`src/rtl/mips_mem_pkg.sv`:
```
// ---------------------------------------------------------------------------
// mips_mem_pkg
// Shared definitions for the unified-memory port arbiter of the 5-stage MIPS
// pipeline: default bus widths, the arbiter FSM state encoding, the
// requester identifiers, and the width of the data-burst counter.
// ---------------------------------------------------------------------------
package mips_mem_pkg;

   localparam int ADDR_W_DEF = 32;
   localparam int DATA_W_DEF = 32;

   // Wide enough for MAX_DATA_BURST values up to 15.
   localparam int BURST_W = 4;

   typedef enum logic [1:0] {
      IDLE  = 2'b00,
      DBUSY = 2'b01,
      IBUSY = 2'b10
   } arb_state_e;

   typedef logic req_id_t;

   localparam req_id_t REQ_IF = 1'b0;
   localparam req_id_t REQ_DM = 1'b1;

endpackage

```
`src/rtl/mem_port_arbiter.sv`:
```
// ---------------------------------------------------------------------------
// mem_port_arbiter
// Shares one single-ported memory between instruction fetch (IF) and the
// data-memory stage (DM). One transaction is outstanding at a time; DM has
// priority, but after MAX_DATA_BURST consecutive DM grants made while a fetch
// is waiting, the fetch is served. A fetch cancelled by a taken branch still
// completes on the memory side, but its ack is swallowed.
//
// Ports
//   clk, rst_n              clock, asynchronous active-low reset
//   if_req/if_addr          fetch request and address (held until ack/cancel)
//   if_cancel               flush pulse, kills pending or in-flight fetch
//   if_rdata/if_ack         fetched word and one-cycle completion pulse
//   dm_req/dm_we/dm_be      load/store request, write enable, byte enables
//   dm_addr/dm_wdata        data address and store data
//   dm_rdata/dm_ack         load data and one-cycle completion pulse
//   mem_req..mem_wdata      registered memory request bus
//   mem_rdata/mem_ack       memory read data and completion pulse
//   stall_f, stall_m        stall requests towards the hazard unit
// ---------------------------------------------------------------------------
module mem_port_arbiter
   import mips_mem_pkg::*;
#(
   parameter int ADDR_W         = ADDR_W_DEF,
   parameter int DATA_W         = DATA_W_DEF,
   parameter int MAX_DATA_BURST = 4
) (
   input  logic                  clk,
   input  logic                  rst_n,
   input  logic                  if_req,
   input  logic [ADDR_W-1:0]     if_addr,
   input  logic                  if_cancel,
   output logic [DATA_W-1:0]     if_rdata,
   output logic                  if_ack,
   input  logic                  dm_req,
   input  logic                  dm_we,
   input  logic [DATA_W/8-1:0]   dm_be,
   input  logic [ADDR_W-1:0]     dm_addr,
   input  logic [DATA_W-1:0]     dm_wdata,
   output logic [DATA_W-1:0]     dm_rdata,
   output logic                  dm_ack,
   output logic                  mem_req,
   output logic                  mem_we,
   output logic [DATA_W/8-1:0]   mem_be,
   output logic [ADDR_W-1:0]     mem_addr,
   output logic [DATA_W-1:0]     mem_wdata,
   input  logic [DATA_W-1:0]     mem_rdata,
   input  logic                  mem_ack,
   output logic                  stall_f,
   output logic                  stall_m
);

   localparam int BE_W = DATA_W / 8;
   localparam logic [BURST_W-1:0] BURST_MAX = BURST_W'(MAX_DATA_BURST);

   arb_state_e           state_q, state_d;
   logic                 mem_req_q, mem_req_d;
   logic                 mem_we_q, mem_we_d;
   logic [BE_W-1:0]      mem_be_q, mem_be_d;
   logic [ADDR_W-1:0]    mem_addr_q, mem_addr_d;
   logic [DATA_W-1:0]    mem_wdata_q, mem_wdata_d;
   logic [BURST_W-1:0]   burst_q, burst_d;
   logic                 drop_q, drop_d;

   logic                 grant;
   req_id_t              grant_id;

   // Arbitration is only evaluated in IDLE. A DM grant with a fetch waiting
   // is only possible while burst_q < BURST_MAX, so the plain increment can
   // never pass the limit: saturation falls out of the grant condition.
   // The drop flag remembers a cancel seen before the memory answered; a
   // cancel in the ack cycle itself is handled directly on if_ack.
   always_comb begin
      state_d   = state_q;
      mem_req_d = mem_req_q;
      burst_d   = burst_q;
      drop_d    = drop_q;
      grant     = 1'b0;
      grant_id  = REQ_IF;

      case (state_q)
         IDLE: begin
            if (dm_req && (!if_req || (burst_q < BURST_MAX))) begin
               grant    = 1'b1;
               grant_id = REQ_DM;
               state_d  = DBUSY;
               burst_d  = if_req ? (burst_q + BURST_W'(1)) : '0;
            end else if (if_req && !if_cancel) begin
               grant    = 1'b1;
               grant_id = REQ_IF;
               state_d  = IBUSY;
               burst_d  = '0;
            end
         end

         DBUSY: begin
            if (mem_ack) begin
               state_d   = IDLE;
               mem_req_d = 1'b0;
            end
         end

         IBUSY: begin
            if (mem_ack) begin
               state_d   = IDLE;
               mem_req_d = 1'b0;
               drop_d    = 1'b0;
            end else if (if_cancel) begin
               drop_d = 1'b1;
            end
         end

         default: begin
            state_d   = IDLE;
            mem_req_d = 1'b0;
            drop_d    = 1'b0;
         end
      endcase

      if (grant) begin
         mem_req_d = 1'b1;
      end
   end

   // The request payload is captured only on a grant, so the memory bus
   // never depends combinationally on the requesters and stays frozen for
   // the whole transaction. Fetches are full-word reads.
   always_comb begin
      mem_we_d    = mem_we_q;
      mem_be_d    = mem_be_q;
      mem_addr_d  = mem_addr_q;
      mem_wdata_d = mem_wdata_q;

      if (grant) begin
         if (grant_id == REQ_DM) begin
            mem_we_d    = dm_we;
            mem_be_d    = dm_be;
            mem_addr_d  = dm_addr;
            mem_wdata_d = dm_wdata;
         end else begin
            mem_we_d    = 1'b0;
            mem_be_d    = '1;
            mem_addr_d  = if_addr;
            mem_wdata_d = '0;
         end
      end
   end

   // Asynchronous reset drops mem_req immediately, abandoning any
   // transaction in flight.
   always_ff @(posedge clk or negedge rst_n) begin
      if (!rst_n) begin
         state_q     <= IDLE;
         mem_req_q   <= 1'b0;
         mem_we_q    <= 1'b0;
         mem_be_q    <= '0;
         mem_addr_q  <= '0;
         mem_wdata_q <= '0;
         burst_q     <= '0;
         drop_q      <= 1'b0;
      end else begin
         state_q     <= state_d;
         mem_req_q   <= mem_req_d;
         mem_we_q    <= mem_we_d;
         mem_be_q    <= mem_be_d;
         mem_addr_q  <= mem_addr_d;
         mem_wdata_q <= mem_wdata_d;
         burst_q     <= burst_d;
         drop_q      <= drop_d;
      end
   end

   assign mem_req   = mem_req_q;
   assign mem_we    = mem_we_q;
   assign mem_be    = mem_be_q;
   assign mem_addr  = mem_addr_q;
   assign mem_wdata = mem_wdata_q;

   // Read data is passed straight through; it is only meaningful alongside
   // the corresponding ack.
   assign dm_rdata = mem_rdata;
   assign if_rdata = mem_rdata;

   assign dm_ack = (state_q == DBUSY) && mem_ack;
   assign if_ack = (state_q == IBUSY) && mem_ack && !drop_q && !if_cancel;

   assign stall_f = if_req && !if_ack && !if_cancel;
   assign stall_m = dm_req && !dm_ack;

endmodule

```
`config.mk`:
```
export PLATFORM = asap7
export DESIGN_NAME = mem_port_arbiter
export DESIGN_NICKNAME = d
export VERILOG_FILES = /design/src/rtl/mips_mem_pkg.sv /design/src/rtl/mem_port_arbiter.sv
export SDC_FILE = /design/constraint.sdc
export NUM_CORES = 1
export LEC_CHECK = 0
export BUFFER_PORTS_ARGS = -buffer_cell BUFx2_ASAP7_75t_R
export CORE_ASPECT_RATIO = 1.75
export CORE_MARGIN = 1.2
export CORE_UTILIZATION = 30
export CORNER = TC
export DETAILED_ROUTE_END_ITERATION = 6
export PLACE_DENSITY = 0.57
export SKIP_LAST_GASP = 1
export SLEW_MARGIN = 5
export SYNTH_ARGS = -nofsm -noshare
export SYNTH_HDL_FRONTEND = slang
export SYNTH_SLANG_ARGS = --single-unit
```
`constraint.sdc`:
```
# times in ps, capacitances in fF
create_clock -name clk -period 300 [get_ports clk]
set_clock_uncertainty 10 [all_clocks]
set_input_delay 60 -clock clk [delete_from_list [all_inputs] [get_ports clk]]
set_output_delay 60 -clock clk [all_outputs]
set_load 5 [all_outputs]
```
Word-level counts from Yosys, hierarchy flattened
Index checks and enable logic that the tools add are counted.
Operators by class
  add/subtract/negate cells: 1
  order comparisons: 1
  eq/ne operators: 7
  multiplexer cells: 22
  bitwise logic cells: 1
  reductions and logical operators: 23
Operator list (number)
  $mux 32: 2
  $mux 4: 4
  $mux 1: 10
  $logic_and 1x1->1: 9
  $reduce_and 2->1: 4
  $mux 2: 3
  $ne 3x3->1 const B: 2
  $logic_not 1->1: 5
  $add 4x1->4 const B: 1
  $lt 4x3->1 const B: 1
  $pmux 1 s2: 2
  $pmux 2 s2: 1
  $reduce_or 2->1: 2
  $ne 3x1->1 const B: 1
  $eq 2x1->1 const B: 1
  $eq 2x2->1 const B: 1
  $logic_not 2->1: 1
  $ne 2x1->1 const B: 1
  $ne 2x2->1 const B: 1
  $reduce_bool 2->1: 1
  $logic_or 1x1->1: 1
  $not 1->1: 1
Storage, ports and cells
  register bits: 77
  input port bits: 139
  output and inout port bits: 138
  word-level logic and storage cells: 63

Logic depth before layout (Yosys ltp)
Gate-level depths: netlist (run 1).
  word-level depth: 7
  mapped depth: 6
  depth with buffers taken out: 4

Least setup slack after synthesis (run 1)
OpenSTA, ideal clock, no wires.
  path type: register to output
  start point: register state_q[0]
  end point: output port stall_m
  arrival time: 188.4 ps
  required time: 230.0 ps
  setup slack: 41.6 ps
  cell stages (with the launch flop): 4
  buffers on the path: 0
  cell sequence: DFFASRHQNx1 > INVx1 > AND3x1 > NOR2x1
Between the ends
  cells in the longest elaborated chain, start to end: 4
Ends and longest elaborated chain
  from (decl): line mem_port_arbiter.sv:56  | arb_state_e state_q, state_d;
  from (signal assigned): line mem_port_arbiter.sv:162  | state_q <= state_d;
  $eq 2x1->1: line mem_port_arbiter.sv:184  | assign dm_ack = (state_q == DBUSY) && mem_ack;
  $logic_and 1x1->1: line mem_port_arbiter.sv:184
  via dm_ack: line mem_port_arbiter.sv:41  | output logic dm_ack,
  $logic_not 1->1: line mem_port_arbiter.sv:188  | assign stall_m = dm_req && !dm_ack;
  $logic_and 1x1->1: line mem_port_arbiter.sv:188
  to (decl): line mem_port_arbiter.sv:50  | output logic stall_m
The timed path passes the listed nets, and every way through them passes these cells.

Final worst setup path (run 1)
  start point: register state_q[1]
  end point: output port if_ack
Between the ends
  cells in the longest elaborated chain, start to end: 4
Ends and longest elaborated chain
  $eq 2x2->1: line mem_port_arbiter.sv:185  | assign if_ack = (state_q == IBUSY) && mem_ack && !drop_q && !if_cancel;
  $logic_and 1x1->1 (3 in a row): line mem_port_arbiter.sv:185
  to (decl): line mem_port_arbiter.sv:34  | output logic if_ack,
Every way passes these cells.

==> impl_results.md, run 1 <==
* Status: complete, but fails checks
* Violated checks: setup timing
* Chip Height at 19.9 um
* Leading cell types by count after synthesis: 76 x DFFASRHQNx1_ASAP7_75t_R, 76 x INVx1_ASAP7_75t_R, 73 x BUFx2_ASAP7_75t_R
* Synth warnings at 1
* Area fraction of the dominant cell type after synthesis at 0.548
* Cell type with the highest aggregate area in the netlist: DFFASRHQNx1_ASAP7_75t_R
* Classification of the worst-slack hold path: in2async
* Sequential share of power at 0.357
* Die X-Extent at 12.4 um
* Count of TritonRoute iterations in the first routing pass at 2
* Global-route congestion overflow total at 0
* Setup violations, final at 3
* Number of CTS-inserted buffers at 9
* Clock latency at the later pin of the worst-skew pair at 64 ps
* Vias per cell at 6.16
* Area enclosed by the die boundary at roughly 250 um2
* Half-perimeter wire length after detailed placement at roughly 1.1 mm
* Wire length of the first global-routing pass at 2.10 mm
* Worst-case hold slack at 3.86 ps
* Launching instance or port of the critical path: state_q[1]
* GRT Overall Usage at 0.0694
* # diodes at 0
* Max FO, Critical Path at 3
* Internal power contribution at 0.821 mW
* Rows at 64
* Number of unique standard cell types used by synthesis at 24
* Area of the multi-input gates at 13.4 um2
* Post-route ant nets at 0
* Highest ir drop seen on vdd at 5.55 mV
* Cell Pwr Density at between 15000 and 20000 nW/um2
* Amount of wire on M4 after detailed routing at 137 um
* Clock tree from TritonCTS: built
* WP data arrival at 235 ps
* Final Cycle Share at 1.02
* Pin count of the biggest net entering global routing at 77
* Sw frac at 0.405
* Worst-path clk slew at around 25 ps
* Number of maximum-capacitance violations at 0
* Drt first-iter violations at 120
* Via count of the first global-routing pass at 3988
* Total of flip-flops plus latches after synthesis at 76
* Post-layout instance area at a little under 70 um2
* Setup slack after placement at roughly 34 ps
* Critical path launch point type: flip-flop
* Area of the mapped netlist at approximately 53 um2
* Max clock buf depth at 2
* DR DRC count at 0
* Utilization after layout at 0.405
* Setup repair after global routing missed its margin: yes
* Cell types occupying the most area after synthesis: DFFASRHQNx1_ASAP7_75t_R 55%, BUFx2_ASAP7_75t_R 10%, OA222x2_ASAP7_75t_R 9.3%, AO32x1_ASAP7_75t_R 7.3%, INVx1_ASAP7_75t_R 6.3%
* Area of placed instances at 66.9 um2
* Setup Crit Path Kind: reg2out
* Syn Inst Count at 343
* Transition time at the pin with the least slew margin at 177 ps
* Async set or reset register ratio after synthesis at 1.00
* Core box area at 172 um2
* Critical register-to-register path startpoint: state_q[0]
* Crit path required time at 230 ps
* Leakage at 42.8 nW
* Fraction of layout cells with a size suffix above 1 at 0.480
* Vias after detailed routing at 4155
* Worst slew margin relative to its limit at 0.447
* Final #Nets at slightly below 700
* Final min period at ~300 ps
* Buffer type at the clock tree root: BUFx4_ASAP7_75t_R
* Power share of the clock group at 0.158
* H-Tree Level Count at 3
* Detail Route M3 WL at between 600 and 700 um
* Area occupied by registers at about 29 um2
* Average wire per standard cell at 2.12 um
* Hold violation count in the final report at 0
* Critical Path Sink Type: output port
* Final Power at 1.38 mW
* CTS sink cnt at 76
* Boundary Pins at between 200 and 300
* Final GP Congestion at 0.566
* Flip-flop cell with the highest count after synthesis: DFFASRHQNx1_ASAP7_75t_R
* Syn-to-layout area delta at 32.2%
* Detailed-route wire length at 1.43 mm
* Final number of max-transition violations at 0
* Worst-case setup margin in the final layout at -4.55 ps
* Length of routed wiring on M2 at 423 um
* Sequential area share after synthesis at 0.548
* Fill cell instance count of the final layout at 893
* FMAX at 3280 MHz
* Net switching power figure at roughly 0.56 mW
* Synth Area per Inst at approximately 0.15 um2
* Share of total power in combinational logic at 0.485
* Effective utilization at floorplan at 0.306
* Port-buffer cells at 180
area by class of cell:
cell class	instances	area share
repair buffers	198	0.215
inverters	77	0.0487
tie cells	76	0.0478
multi-input cells	103	0.193
clock buffers	14	0.0256
well taps	128	0.0537
clock inverters	2	0.00210
flip-flops and latches	76	0.415
metrics by stage:
step	cells	setup TNS (ps)
detailed placement	650	0
global route	674	-46.5
finish	674	-7.02
floorplan	418	0
global placement	650	0
CTS	668	-18.4
power groups by stage:
stage               registers (mW)  clock network [mW]  logic, mW
finish                       0.493               0.218      0.669
global route                 0.499               0.231      0.696
CTS                          0.494               0.223      0.673
detailed placement           0.504                   0      0.668
global placement             0.503                   0      0.662
floorplan                    0.498                   0      0.520
layout by cell type (no fill, tap or decap), drive strengths merged:
cell type  instances
BUF              212
INV               79
DFFASRHQN         76
TIEHI             76
AO32              33
OA222             28
NAND2              6
AND2               5
OA21               4
AO21               4
OA22               4
AO222              4
NOR2               3
AND3               3
AND4               2
OR3                2
OAI21              1
AND5               1
OAI22              1
OA31               1
MAJ                1
logic make-up after synthesis:
group	Yosys count	synth area share
adder cells (fa/ha/maj)	1	0.00250
AND/OR/NAND/NOR	22	0.0377
other	1	0.000832
buffers and inverters	163	0.196
AO/OA/AOI/OAI	80	0.214
flip-flops	76	0.548
routing by layer:
metal	GRT usage	part of all wire
M7	0	0
M6	0.00132	0.00070
M5	0.0565	0.13
M4	0.0281	0.096
M3	0.140	0.47
M2	0.116	0.30
worst paths after layout:
path                           endpoint  slack, ps  cells past startpoint
setup / recovery                 if_ack         -5                      4
hold / removal             mem_wdata[6]          4                      2
setup reg to reg            mem_addr[4]         22                      5
hold reg to reg              burst_q[2]         54                      1
max in group asynchronous        drop_q        219                      2
min in group clk           mem_wdata[2]          5                      2
repair_timing:
| item | CTS | global route |
|---|---|---|
| pin swaps | 0 | 0 |
| setup buffers | 2 | 0 |
| endpoints found under the hold margin | 0 | 6 |
| hold buffers | 0 | 6 |
| setup endpoints to repair | 4 | 4 |
| gates resized for setup | 4 | 0 |
state kept, by name, indices dropped and copies added (netlist names):
register	cells
mem_addr	32
mem_req	1
drop_q	1
burst_q	3
mem_wdata	32
mem_we	1
state_q	2
mem_be	4
critical path, cell delays in order, from the launching register on:
cell and delay, ps:
DFFASRHQNx1_ASAP7_75t_R 70, INVx1_ASAP7_75t_R 18, AND4x1_ASAP7_75t_R 37, AND2x2_ASAP7_75t_R 25
BUFx6f_ASAP7_75t_R 19
No activity file was read; power rests on OpenSTA's default activity.
==> inputs of run 2 (changes only) <==
--- a/config.mk
+++ b/config.mk
@@ -8,12 +8,11 @@
 export BUFFER_PORTS_ARGS = -buffer_cell BUFx2_ASAP7_75t_R
 export CORE_ASPECT_RATIO = 1.75
 export CORE_MARGIN = 1.2
-export CORE_UTILIZATION = 30
+export CORE_UTILIZATION = 44
 export CORNER = TC
 export DETAILED_ROUTE_END_ITERATION = 6
-export PLACE_DENSITY = 0.57
+export PLACE_DENSITY = 0.79
 export SKIP_LAST_GASP = 1
-export SLEW_MARGIN = 5
 export SYNTH_ARGS = -nofsm -noshare
 export SYNTH_HDL_FRONTEND = slang
 export SYNTH_SLANG_ARGS = --single-unit
==> impl_results.md, run 2 (synthesized netlist as in run 1, its figures left out) <==
* Half-perimeter wire length after detailed placement at ~1.1 mm
* Setup violations, final at 1
* Rows at 52
* Setup Crit Path Kind: reg2out
* Fraction of layout cells with a size suffix above 1 at 0.476
* Post-layout instance count excluding filler cells at roughly 640
* Crit path required time at 230 ps
* Area of the multi-input gates at 13.5 um2
* Amount of wire on M4 after detailed routing at about 170 um
* Final Cycle Share at 1.00
* Final GP Congestion at between 0.5 and 0.6
* Launching instance or port of the critical path: state_q[1]
* Core box area at 115 um2
* Worst-path clk slew at 25 ps
* Cell count after placement at 624
* Detail Route M3 WL at 652 um
* Count of cells along the worst register-to-register path at 4
* Syn-to-layout area delta at 30.1%
* Critical path launch point type: flip-flop
* Vias per cell at 6.47
* Hold-fix buffers, CTS at 0
* CTS sink cnt at 76
* Final min period at 300 ps
* Worst R2R End: mem_addr[8]
* Hold violation count in the final report at 0
* Final number of max-transition violations at 0
* # diodes at 0
* Area enclosed by the die boundary at 180 um2
* Count of TritonRoute iterations in the first routing pass at 4
* Violated checks: setup timing
* Leakage at 42.4 nW
* Critical Path Sink Type: output port
* WP data arrival at 230 ps
* Buffer type at the clock tree root: BUFx4_ASAP7_75t_R
* Highest ir drop seen on vdd at 4.43 mV
* Commonest non-fill, non-tap cell in the layout: BUFx2_ASAP7_75t_R
* Detailed-route wire length at 1.37 mm
* Effective utilization at floorplan at 0.456
* Start point of the worst hold path: dm_wdata[7]
* FMAX at 3330 MHz
* Pin count of the biggest net entering global routing at 77
* Boundary Pins at 277
* Post-route ant nets at 0
* Setup slack of the most critical reg-to-reg path at about 1.1 ps
* Number of maximum-capacitance violations at 0
* Max clock buf depth at 2
* Worst slew margin relative to its limit at 0.557
* Fill cell instance count of the final layout at 627
* Average wire per standard cell at 2.13 um
* Final #Nets at roughly 670
* Number of CTS-inserted buffers at 9
* Die X-Extent at 10.7 um
* Top library cells by usage in the layout, fill and taps aside: 176 x BUFx2_ASAP7_75t_R, 76 x DFFASRHQNx1_ASAP7_75t_R, 76 x TIEHIx1_ASAP7_75t_R
* Max FO, Critical Path at 4
* Cell Pwr Density at 20000 nW/um2
* Port-buffer cells at 180
* GRT Overall Usage at 0.0920
* Classification of the worst-slack hold path: in2reg
* Length of routed wiring on M2 at around 370 um
* DR DRC count at 0
* Worst min-delay path endpoint: mem_wdata[7]
* Area occupied by registers at 28.8 um2
* Via count of the first global-routing pass at 4076
* Vias after detailed routing at between 4000 and 5000
* Setup slack after placement at between 2 and 3 ps
* Clock latency at the later pin of the worst-skew pair at 62 ps
* Critical register-to-register path startpoint: state_q[1]
* Worst-case setup margin in the final layout at -0.284 ps
* H-Tree Level Count at 3
* Global-route congestion overflow total at 0
* Worst hold path stage count at 2
* Wire length of the first global-routing pass at 2.07 mm
* Clock tree from TritonCTS: built
* Chip Height at roughly 17 um
* Status: complete, but fails checks
* Transition time at the pin with the least slew margin at 142 ps
* Setup repair after global routing missed its margin: yes
* Drt first-iter violations at 109
## run 2: repair_timing
action,CTS,global route
resized for setup,7,3
endpoints found under the hold margin,0,0
setup buffers,2,1
pin swaps,2,1
endpoints found under the setup margin,4,4
## run 2: how the worst max path moves through the flow
| stage | endpoint | slack (ps) |
|---|---|---|
| after global placement | mem_addr[5] | 11 |
| after CTS | if_ack | -6 |
| final | stall_m | -0.3 |
| after detailed placement | mem_addr[8] | 3 |
| after global routing | if_ack | -9 |
| after floorplan | stall_m | 42 |
## run 2: worst max-delay path, cell delays in order, from the launching register on
cell and delay (ps):
DFFASRHQNx1_ASAP7_75t_R 64, BUFx3_ASAP7_75t_R 26, BUFx6f_ASAP7_75t_R 18, AND3x4_ASAP7_75t_R 26, NOR2x1_ASAP7_75t_R 10, BUFx3_ASAP7_75t_R 23
## run 2: power breakdown
group / internal [mW] / leakage (nW) / total, mW / switching, mW
sequential: 0.454 / 13.4 / 0.493 / 0.0395
clock: 0.105 / 2.33 / 0.207 / 0.102
combinational: 0.255 / 26.7 / 0.669 / 0.414
## run 2: final cells by class
| type | count | area share |
|---|---|---|
| repair buffers | 191 | 0.211 |
| clock buffers | 13 | 0.0241 |
| tie cells | 76 | 0.0486 |
| inverters | 77 | 0.0497 |
| multi-input cells | 103 | 0.198 |
| clock inverters | 2 | 0.00277 |
| flip-flops and latches | 76 | 0.422 |
| well taps | 104 | 0.0444 |
## run 2: per-stage QoR
| step | hold slack (ps) | total power [mW] | cell area, um2 | TNS [ps] | utilization |
|---|---|---|---|---|---|
| finish | 6.20 | 1.37 | 68.3 | -0.284 | 0.593 |
| global route | 1.98 | 1.41 | 68.3 | -64.8 | 0.593 |
| CTS | 5.04 | 1.37 | 68.2 | -7.92 | 0.592 |
| detailed placement | 56.0 | 1.17 | 65.9 | 0 | 0.572 |
| global placement | 56.4 | 1.16 | 65.9 | 0 | 0.572 |
| floorplan | 28.8 | 1.02 | 55.8 | 0 | - |
## run 2: layer usage
layer | GRT usage | part of all wire
M6 | 0.00218 | 0.0022
M3 | 0.179 | 0.48
M2 | 0.162 | 0.27
M7 | 0 | 0
M5 | 0.0755 | 0.13
M4 | 0.0380 | 0.12
==> inputs of run 3 (changes only) <==
--- a/config.mk
+++ b/config.mk
@@ -11,6 +11,7 @@
 export CORE_UTILIZATION = 44
 export CORNER = TC
 export DETAILED_ROUTE_END_ITERATION = 6
+export MAX_ROUTING_LAYER = M5
 export PLACE_DENSITY = 0.79
 export SKIP_LAST_GASP = 1
 export SYNTH_ARGS = -nofsm -noshare
==> impl_results.md, run 3 (synthesized netlist as in run 1, its figures left out) <==
* Status: complete, but fails checks
* Violated checks: setup timing
* Fraction of layout cells with a size suffix above 1 at 0.476
* Effective utilization at floorplan at 0.456
* CTS sink cnt at 76
* Final #Nets at 673
* Leakage at 41.8 nW
* Worst-case setup margin in the final layout at -2.84 ps
* Busiest grt layer: M3
* Wire length of the first global-routing pass at between 2 and 2.5 mm
* Area of the multi-input gates at around 14 um2
* Top library cells by usage in the layout, fill and taps aside: 178 x BUFx2_ASAP7_75t_R, 76 x DFFASRHQNx1_ASAP7_75t_R, 76 x TIEHIx1_ASAP7_75t_R
* Peak per-stage delay on the critical path at 69 ps
* Post-route ant nets at 0
* Vias after detailed routing at 4131
* Detailed-route wire length at about 1.4 mm
* Worst slew margin relative to its limit at 0.540
* Setup violations, final at 1
* Setup repair after global routing missed its margin: yes
* Final GP Congestion at 0.626
* Crit path required time at 230 ps
* Hold violation count in the final report at 0
* Fill cell instance count of the final layout at approximately 600
* Worst R2R End: mem_addr[29]
* Transition time at the pin with the least slew margin at 147 ps
* Area occupied by registers at a little under 30 um2
* Cell-by-cell listing of the critical path: INVx1, AND4x1, AND2x2, BUFx6f
* Count of TritonRoute iterations in the first routing pass at 4
* Worst-path clk slew at around 25 ps
* Worst-case hold slack at 5.96 ps
* Pin count of the biggest net entering global routing at 77
* Drt first-iter violations at 130
* Highest ir drop seen on vdd at 4.37 mV
* Setup slack of the most critical reg-to-reg path at ~11 ps
* # diodes at 0
* Max clock buf depth at 2
* Clock latency at the later pin of the worst-skew pair at around 62 ps
* Post-layout instance area at 68.1 um2
* Vias per cell at 6.43
* Fraction of M4 tracks used by global routing at 0.0348
* Start point of the worst hold path: dm_wdata[7]
* Syn-to-layout area delta at 29.6%
* Number of maximum-capacitance violations at 0
* Count of cells along the worst register-to-register path at 5
* WP data arrival at about 230 ps
* Port-buffer cells at 180
* H-Tree Level Count at 3
* Critical register-to-register path startpoint: state_q[1]
* Core box area at 115 um2
* Critical path launch point type: flip-flop
* GRT Overall Usage at 0.117
* Classification of the worst-slack hold path: in2reg
* Half-perimeter wire length after detailed placement at between 1 and 1.5 mm
* Global Route M3 Usage at 0.171
* Area of placed instances at around 66 um2
* Max FO, Critical Path at 3
* Cell Pwr Density at just under 20000 nW/um2
* Die X-Extent at 10.7 um
* Critical Path Sink Type: output port
* Final min period at slightly above 300 ps
* FMAX at around 3300 MHz
* Global-route congestion overflow total at 0
* Number of CTS-inserted buffers at 9
* DR DRC count at 0
* Average wire per standard cell at 2.13 um
* Rows at 52
* Chip Height at 16.9 um
* Cell count after placement at 624
* Cell type of the slowest stage on the worst timing path: DFFASRHQNx1_ASAP7_75t_R
* Buffer type at the clock tree root: BUFx4_ASAP7_75t_R
* Final number of max-transition violations at 0
* Setup Crit Path Kind: reg2out
* Area enclosed by the die boundary at 180 um2
* Worst min-delay path endpoint: mem_wdata[7]
* Clock tree from TritonCTS: built
* Global Route M2 Usage at 0.154
* Worst hold path stage count at 2
* Post-layout instance count excluding filler cells at 642
* Commonest non-fill, non-tap cell in the layout: BUFx2_ASAP7_75t_R
* Boundary Pins at 277
* Final Cycle Share at 1.01
* Via count of the first global-routing pass at 4112
==> run 3: cell count changes in the layout (fill, tap and decap cells not counted), sizes merged <==
cell	change
BUF	-2
INV	+1
OA21	+1
==> run 3: timing repair <==
| item | 4_1_cts | 5_1_grt |
|---|---|---|
| setup endpoints to repair | 4 | 32 |
| pin swaps | 3 | 1 |
| hold buffers | 0 | 0 |
| cloned | 0 | 1 |
| resized for setup | 7 | 1 |
| endpoints found under the hold margin | 0 | 0 |
| setup buffers | 2 | 0 |
==> run 3: layout make-up <==
class	instances	share of cell area
Inverter	77	0.0501
Tie cell	76	0.0488
Sequential cell	76	0.423
Multi-Input combinational cell	104	0.200
Tap cell	104	0.0445
Clock inverter	3	0.00364
Timing Repair Buffer	190	0.210
Clock buffer	12	0.0201
==> run 3: routing by layer <==
metal  wire length, um  share of wire
M7                   0              0
M4                 158           0.12
M6                   0              0
M2                 376           0.28
M5                 205           0.15
M3                 625           0.46
==> run 3: stage by stage <==
stage                      util  setup TNS [ps]  setup slack [ps]  power, mW
final                     0.591           -2.84             -2.84       1.35
after global placement    0.572               0              10.5       1.16
after floorplan               -               0              41.6       1.02
after detailed placement  0.572               0              3.41       1.17
after global routing      0.591           -23.4             -10.2       1.39
after CTS                 0.590           -20.3             -3.73       1.35
==> run 3: worst max-delay path by stage <==
stage,cells past startpoint,from,end
after floorplan,3,state_q[0],stall_m
after global placement,5,if_req,mem_addr[5]
after detailed placement,5,if_req,mem_addr[8]
after CTS,4,state_q[1],if_ack
after global routing,4,state_q[1],if_ack
final,4,state_q[1],if_ack
==> run 3: worst max-delay path: cells and delay by family, from the launching register on <==
kind,cells,cell delay (ps)
flops,1,69
simple gates,2,62
buf+inv,2,38
==> run 3: power by group <==
part           total, mW  internal, mW  switching, mW  leakage [nW]
sequential         0.493         0.454         0.0394          13.4
combinational      0.669         0.255          0.414          26.4
clock              0.188        0.0869          0.102          1.97
total               1.35         0.795          0.555          41.8
